**config.mk**
```make
export PLATFORM = ihp-sg13g2
export DESIGN_NAME = hilo_unit
export DESIGN_NICKNAME = d
export VERILOG_FILES = /design/src/rtl/hilo_pkg.sv /design/src/rtl/hilo_settle_ctr.sv /design/src/rtl/hilo_unit.sv
export SDC_FILE = /design/constraint.sdc
export NUM_CORES = 1
export LEC_CHECK = 0
export BUFFER_PORTS_ARGS = -buffer_cell sg13g2_buf_4
export CORE_MARGIN = 20
export CORE_UTILIZATION = 50
export DETAILED_ROUTE_END_ITERATION = 8
export GPL_TIMING_DRIVEN = 0
export MAX_ROUTING_LAYER = Metal4
export PLACE_DENSITY_LB_ADDON = 0.2
export SETUP_SLACK_MARGIN = 0.2
export SLEW_MARGIN = 20
export SYNTH_ARGS = -nofsm -noshare
export SYNTH_HDL_FRONTEND = slang
export SYNTH_SLANG_ARGS = --single-unit
export TNS_END_PERCENT = 30
```
**constraint.sdc**
```tcl
create_clock -name clk_i -period 2.5 [get_ports clk_i]
set_input_delay 0.25 -clock clk_i [delete_from_list [all_inputs] [get_ports clk_i]]
set_output_delay 0.25 -clock clk_i [all_outputs]
set_load 0.1 [all_outputs]
```
**src/rtl/hilo_pkg.sv**
```systemverilog
`default_nettype none
//------------------------------------------------------------------------------
// hilo_pkg : ALU opcodes, HI/LO FSM state encoding and counter sizing helper.
// Revision : 1.0
//------------------------------------------------------------------------------
package hilo_pkg;

   localparam logic [4:0] ALUOP_ADD   = 5'h00;
   localparam logic [4:0] ALUOP_SUB   = 5'h01;
   localparam logic [4:0] ALUOP_AND   = 5'h02;
   localparam logic [4:0] ALUOP_OR    = 5'h03;
   localparam logic [4:0] ALUOP_MULT  = 5'h18;
   localparam logic [4:0] ALUOP_MULTU = 5'h19;
   localparam logic [4:0] ALUOP_DIV   = 5'h1A;
   localparam logic [4:0] ALUOP_DIVU  = 5'h1B;

   typedef enum logic [1:0] {
      HILO_IDLE   = 2'd0,
      HILO_SETTLE = 2'd1,
      HILO_DONE   = 2'd2
   } hilo_state_e;

   // Wide enough to hold the larger (LAT-1) load value; never narrower than 1.
   function automatic int hilo_ctr_width(input int mul_lat, input int div_lat);
      int m;
      m = (mul_lat > div_lat) ? mul_lat : div_lat;
      return (m <= 2) ? 1 : $clog2(m);
   endfunction

   function automatic logic is_div(input logic [4:0] op);
      return (op == ALUOP_DIV) || (op == ALUOP_DIVU);
   endfunction

   function automatic logic is_muldiv(input logic [4:0] op);
      return (op == ALUOP_MULT) || (op == ALUOP_MULTU) || is_div(op);
   endfunction

endpackage
`default_nettype wire

```
**src/rtl/hilo_settle_ctr.sv**
```systemverilog
`default_nettype none
//------------------------------------------------------------------------------
// hilo_settle_ctr : loadable down-counter with zero flag.
// Revision : 1.0
//------------------------------------------------------------------------------
module hilo_settle_ctr #(
   parameter int WIDTH = 2
) (
   input  logic             clk,
   input  logic             rst_n,
   input  logic             load,
   input  logic [WIDTH-1:0] load_val,
   input  logic             dec,
   output logic             zero
);

   logic [WIDTH-1:0] count;

   always_ff @(posedge clk or negedge rst_n) begin
      if (!rst_n) begin
         count <= '0;
      end else if (load) begin
         count <= load_val;
      end else if (dec) begin
         count <= count - 1'b1;
      end
   end

   assign zero = (count == '0);

endmodule
`default_nettype wire

```
**src/rtl/hilo_unit.sv**
```systemverilog
`default_nettype none
//------------------------------------------------------------------------------
// hilo_unit : HI/LO register unit; waits for mul/div result to settle, then
//             captures it. Optional macro HILO_DIV0_GUARD_EN skips divide-by-zero.
// Revision : 1.0
//------------------------------------------------------------------------------
module hilo_unit
   import hilo_pkg::*;
#(
   parameter int MUL_LAT = 2,
   parameter int DIV_LAT = 4
) (
   input  logic        clk_i,
   input  logic        rst_n_i,
   input  logic        start_i,
   input  logic [4:0]  aluop_i,
   input  logic [63:0] aluout_i,
   input  logic        div0_i,
   input  logic        mthi_i,
   input  logic        mtlo_i,
   input  logic [31:0] wdata_i,
   input  logic        rd_hi_i,
   output logic [31:0] rdata_o,
   output logic [31:0] hi_o,
   output logic [31:0] lo_o,
   output logic        busy_o,
   output logic        done_o,
   output logic        div0_o
);

   localparam int            CW       = hilo_ctr_width(MUL_LAT, DIV_LAT);
   localparam logic [CW-1:0] MUL_LOAD = CW'(MUL_LAT - 1);
   localparam logic [CW-1:0] DIV_LOAD = CW'(DIV_LAT - 1);

   hilo_state_e   state;
   hilo_state_e   state_nxt;
   logic [31:0]   hi;
   logic [31:0]   lo;
   logic          start_ok;
   logic          div0_skip;
   logic          ctr_load;
   logic          ctr_dec;
   logic          ctr_zero;
   logic          capture;
   logic          mt_ok;
   logic [CW-1:0] ctr_load_val;

   assign start_ok = start_i && is_muldiv(aluop_i) && (state != HILO_SETTLE);

`ifdef HILO_DIV0_GUARD_EN
   logic div0_flag;

   assign div0_skip = start_ok && is_div(aluop_i) && div0_i;

   always_ff @(posedge clk_i or negedge rst_n_i) begin
      if (!rst_n_i) begin
         div0_flag <= 1'b0;
      end else if (div0_skip) begin
         div0_flag <= 1'b1;
      end
   end

   assign div0_o = div0_flag;
`else
   logic unused_div0;

   assign unused_div0 = div0_i;
   assign div0_skip   = 1'b0;
   assign div0_o      = 1'b0;
`endif

   assign ctr_load     = start_ok && !div0_skip;
   assign ctr_load_val = is_div(aluop_i) ? DIV_LOAD : MUL_LOAD;
   assign ctr_dec      = (state == HILO_SETTLE) && !ctr_zero;
   assign capture      = (state == HILO_SETTLE) && ctr_zero;
   // An accepted start takes priority over a same-cycle MTHI/MTLO.
   assign mt_ok        = (state != HILO_SETTLE) && !start_ok;

   hilo_settle_ctr #(
      .WIDTH (CW)
   ) u_settle_ctr (
      .clk      (clk_i),
      .rst_n    (rst_n_i),
      .load     (ctr_load),
      .load_val (ctr_load_val),
      .dec      (ctr_dec),
      .zero     (ctr_zero)
   );

   always_ff @(posedge clk_i or negedge rst_n_i) begin
      if (!rst_n_i) begin
         state <= HILO_IDLE;
      end else begin
         state <= state_nxt;
      end
   end

   always_comb begin
      state_nxt = state;
      busy_o    = 1'b0;
      done_o    = 1'b0;
      case (state)
         HILO_IDLE, HILO_DONE: begin
            done_o = (state == HILO_DONE);
            if (start_ok) begin
               state_nxt = div0_skip ? HILO_DONE : HILO_SETTLE;
            end else begin
               state_nxt = HILO_IDLE;
            end
         end
         HILO_SETTLE: begin
            busy_o = 1'b1;
            if (ctr_zero) begin
               state_nxt = HILO_DONE;
            end
         end
         default: state_nxt = HILO_IDLE;
      endcase
   end

   always_ff @(posedge clk_i or negedge rst_n_i) begin
      if (!rst_n_i) begin
         hi <= '0;
         lo <= '0;
      end else if (capture) begin
         hi <= aluout_i[63:32];
         lo <= aluout_i[31:0];
      end else if (mt_ok) begin
         if (mthi_i) begin
            hi <= wdata_i;
         end
         if (mtlo_i) begin
            lo <= wdata_i;
         end
      end
   end

   assign hi_o    = hi;
   assign lo_o    = lo;
   assign rdata_o = rd_hi_i ? hi : lo;

endmodule
`default_nettype wire

```
==> reports/metrics.yaml <==
initial_core_util_pct: 51.59
insertion_delay_ns: 0.33
grt_max_degree: 17
drc: 0
avgSynthCellArea_um2: 15.43
metal4_usage_pct: 0.3543
fin_crit_sh_pct: 60.51
swShare_pct: 48.14
drive_above_1_share_pct: 34.51
post_cts_resize_count: 0
synth_top_area_share_pct: 52.67
cap_violations: 0
drv_slew: 0
first_pass_iters: 4
grt-ovfl-total: 0
postRouteAntennaNets: 0
fmax_mhz: 661.1
die_y_um: 152.5
grt_pass1_vias: 4093
path_max_fanout: 8
yosysSeqAreaShare_pct: 52.67
syn_to_final_growth_pct: 57.83
clk_pin_slew_ns: 0.04
grt_setup_unrepaired: "false"
fp-row-count: 29
cts_sinks: 68
clockBufferDepth: 2
n_tap_cell: 0
period_minus_slack_ns: 1.513
critPathCaptureType: "output pin"
diodes: 0
worstMarginPinSlew_ns: 0.2620
violations: "max-fanout violations"
cp.arrival_ns: 1.26
io_pins: 207
fin_ws_ns: 0.9873
yosys-top-cells-count: "inv_1 (100), dfrbpq_1 (68), a221oi_1 (66), nor2_1 (66), o21ai_1 (34)"
synth_cells: 410
synthTopCellsByArea: "dfrbpq_1 (53%), a221oi_1 (15%), inv_1 (8.6%)"
seq_power_share_pct: 33.2
routedWlPerCell_um: 30.73
path_cells: "buf_1, buf_1, buf_1, buf_1, nand2_1, o21ai_1, buf_4"
yosysTopAreaCell: "dfrbpq_1"
via_per_inst: 5.794
cp_common_cell: "buf_1"
place.gp.congestion: 0.7866
grtUsagemetal2_pct: 32.03
hold_violations: 0
nets: 776
cts_setup_buffers: 0
drt_first_iter_violations: 241
netlist_area_mm2: 0.006325
p_sw_mw: 3.249
antenna_found_initial: 0
h-tree-depth: 4
skew_ns: 0.004192
syn_nets: 518
synth_most_common_cell: "inv_1"
critical_path_required_ns: 2.25
die_w_um: 152.5
min_path_type: "input port to flip-flop"
outcome: "finished with violations"
num_vias: 3928
dp_slack_ns: 1.006
power.leakage_nw: 240.2
drt-total-wl_mm: 20.84
core_mm2: 0.01226
grt_usage_pct: 17.19
crit_type: "input port to output pin"
numCtsBuffers: 17
grt_pass1_wl_mm: 31.46
ir_drop_v: 0.01262
combPwrFrac_pct: 54.8
cp_slowest_cell: "buf_4"
p_int_mw: 3.500
startpoint_type: "input port"
yosysWarningCount: 1
grt_use_metal3_pct: 18.70
drv_fanout: 1
p_total_mw: 6.749
ys_ff_latch: 68
p_clk_share_pct: 12.1
max_stage_delay_ns: 0.21
max_slew_margin_pct: 89.55
dpl.hpwl_mm: 17.31
hold_ws_ns: 0.09838
power_density_mw_per_mm2: 676.1
portBuffers: 202
setup_viol: 0
cts_tree: "built"
ctsHoldBuffers: 0
ctsRootBufferMaster: "buf_4"
setup-tns-final_ns: 0
synthFlopType: "dfrbpq_1"
ys_types: 21
busiest_layer: "Metal2"
die_area_mm2: 0.02325
==> power by group through the flow <==
| stage | Combinational (mW) | Sequential, mW | Clock (mW) |
|---|---|---|---|
| after detailed placement | 3.70 | 2.25 | 0 |
| after floorplan | 1.16 | 3.65 | 0 |
| after global placement | 3.62 | 2.23 | 0 |
| after CTS | 3.71 | 2.24 | 0.822 |
| after global routing | 3.84 | 2.27 | 0.873 |
| final | 3.70 | 2.24 | 0.815 |
==> metrics by stage <==
| step | cells | area, µm² | utilization [%] |
|---|---|---|---|
| final | 678 | 9983 | 81.43 |
| after global routing | 678 | 9983 | 81.43 |
| after CTS | 678 | 9983 | 81.43 |
| after detailed placement | 649 | 9526 | 77.70 |
| after global placement | 612 | 9257 | 75.51 |
| after floorplan | 410 | 6325 | - |
==> layout make-up <==
class | instances | area [µm²]
Tie cell | 1 | 7.258
Buffer | 29 | 321.1
Timing Repair Buffer | 239 | 3201
Multi-Input combinational cell | 211 | 2114
Fill cell | 486 | 2277
Clock inverter | 12 | 65.32
Inverter | 101 | 551.6
Sequential cell | 68 | 3331
Clock buffer | 17 | 391.9
==> sequential cells by signal, indices dropped and copies added (netlist names) <==
name	count
hi_o	32
lo_o	32
state	2
u_settle_ctr.count	2
==> critical path: cells and delay by family <==
family | cells | cell delay, ns
buffers and inverters | 5 | 0.81
AND/OR/NAND/NOR | 1 | 0.12
AO/OA/AOI/OAI | 1 | 0.08
==> metal layers <==
layer / vias to the layer above / routed length, µm / part of all wire (%)
Metal1: 1948 / - / -
Metal5: - / 0 / 0
Metal3: 144 / 9042 / 43
Metal4: 0 / 890 / 4.3
Metal2: 1836 / 10900 / 52
==> worst paths after layout <==
path                         startpoint          to  slack [ns]  cells after the start
min reg2reg                     hi_o[5]     hi_o[5]        0.32                      2
max reg2reg                    state[1]     lo_o[4]        1.10                      8
max                             rd_hi_i  rdata_o[7]        0.99                      7
min in group asynchronous       rst_n_i    lo_o[17]        0.27                      2
max in group asynchronous       rst_n_i    hi_o[19]        1.61                      4
min                        aluout_i[16]    lo_o[16]         0.1                      3
==> layout by cell type (no fill, tap or decap), drive strengths merged, types with 2 or more instances in the layout <==
cell type	instances
a221oi	66
o21ai	34
nor2	68
nand3	3
dfrbpq	68
nand2b	2
inv	113
buf	285
nand2	33
==> cell families (layout without fill, tap and decap cells) <==
kind of cell / count (synthesis) / in the layout / share of synthesized area [%]
other: 1 / 1 / 0.1147
buffers and inverters: 130 / 398 / 13.80
DFF: 68 / 68 / 52.67
and+or+nand+nor: 110 / 110 / 13.22
AOI/OAI and AO/OA: 101 / 101 / 20.19
(Power assumes the default switching activity.)
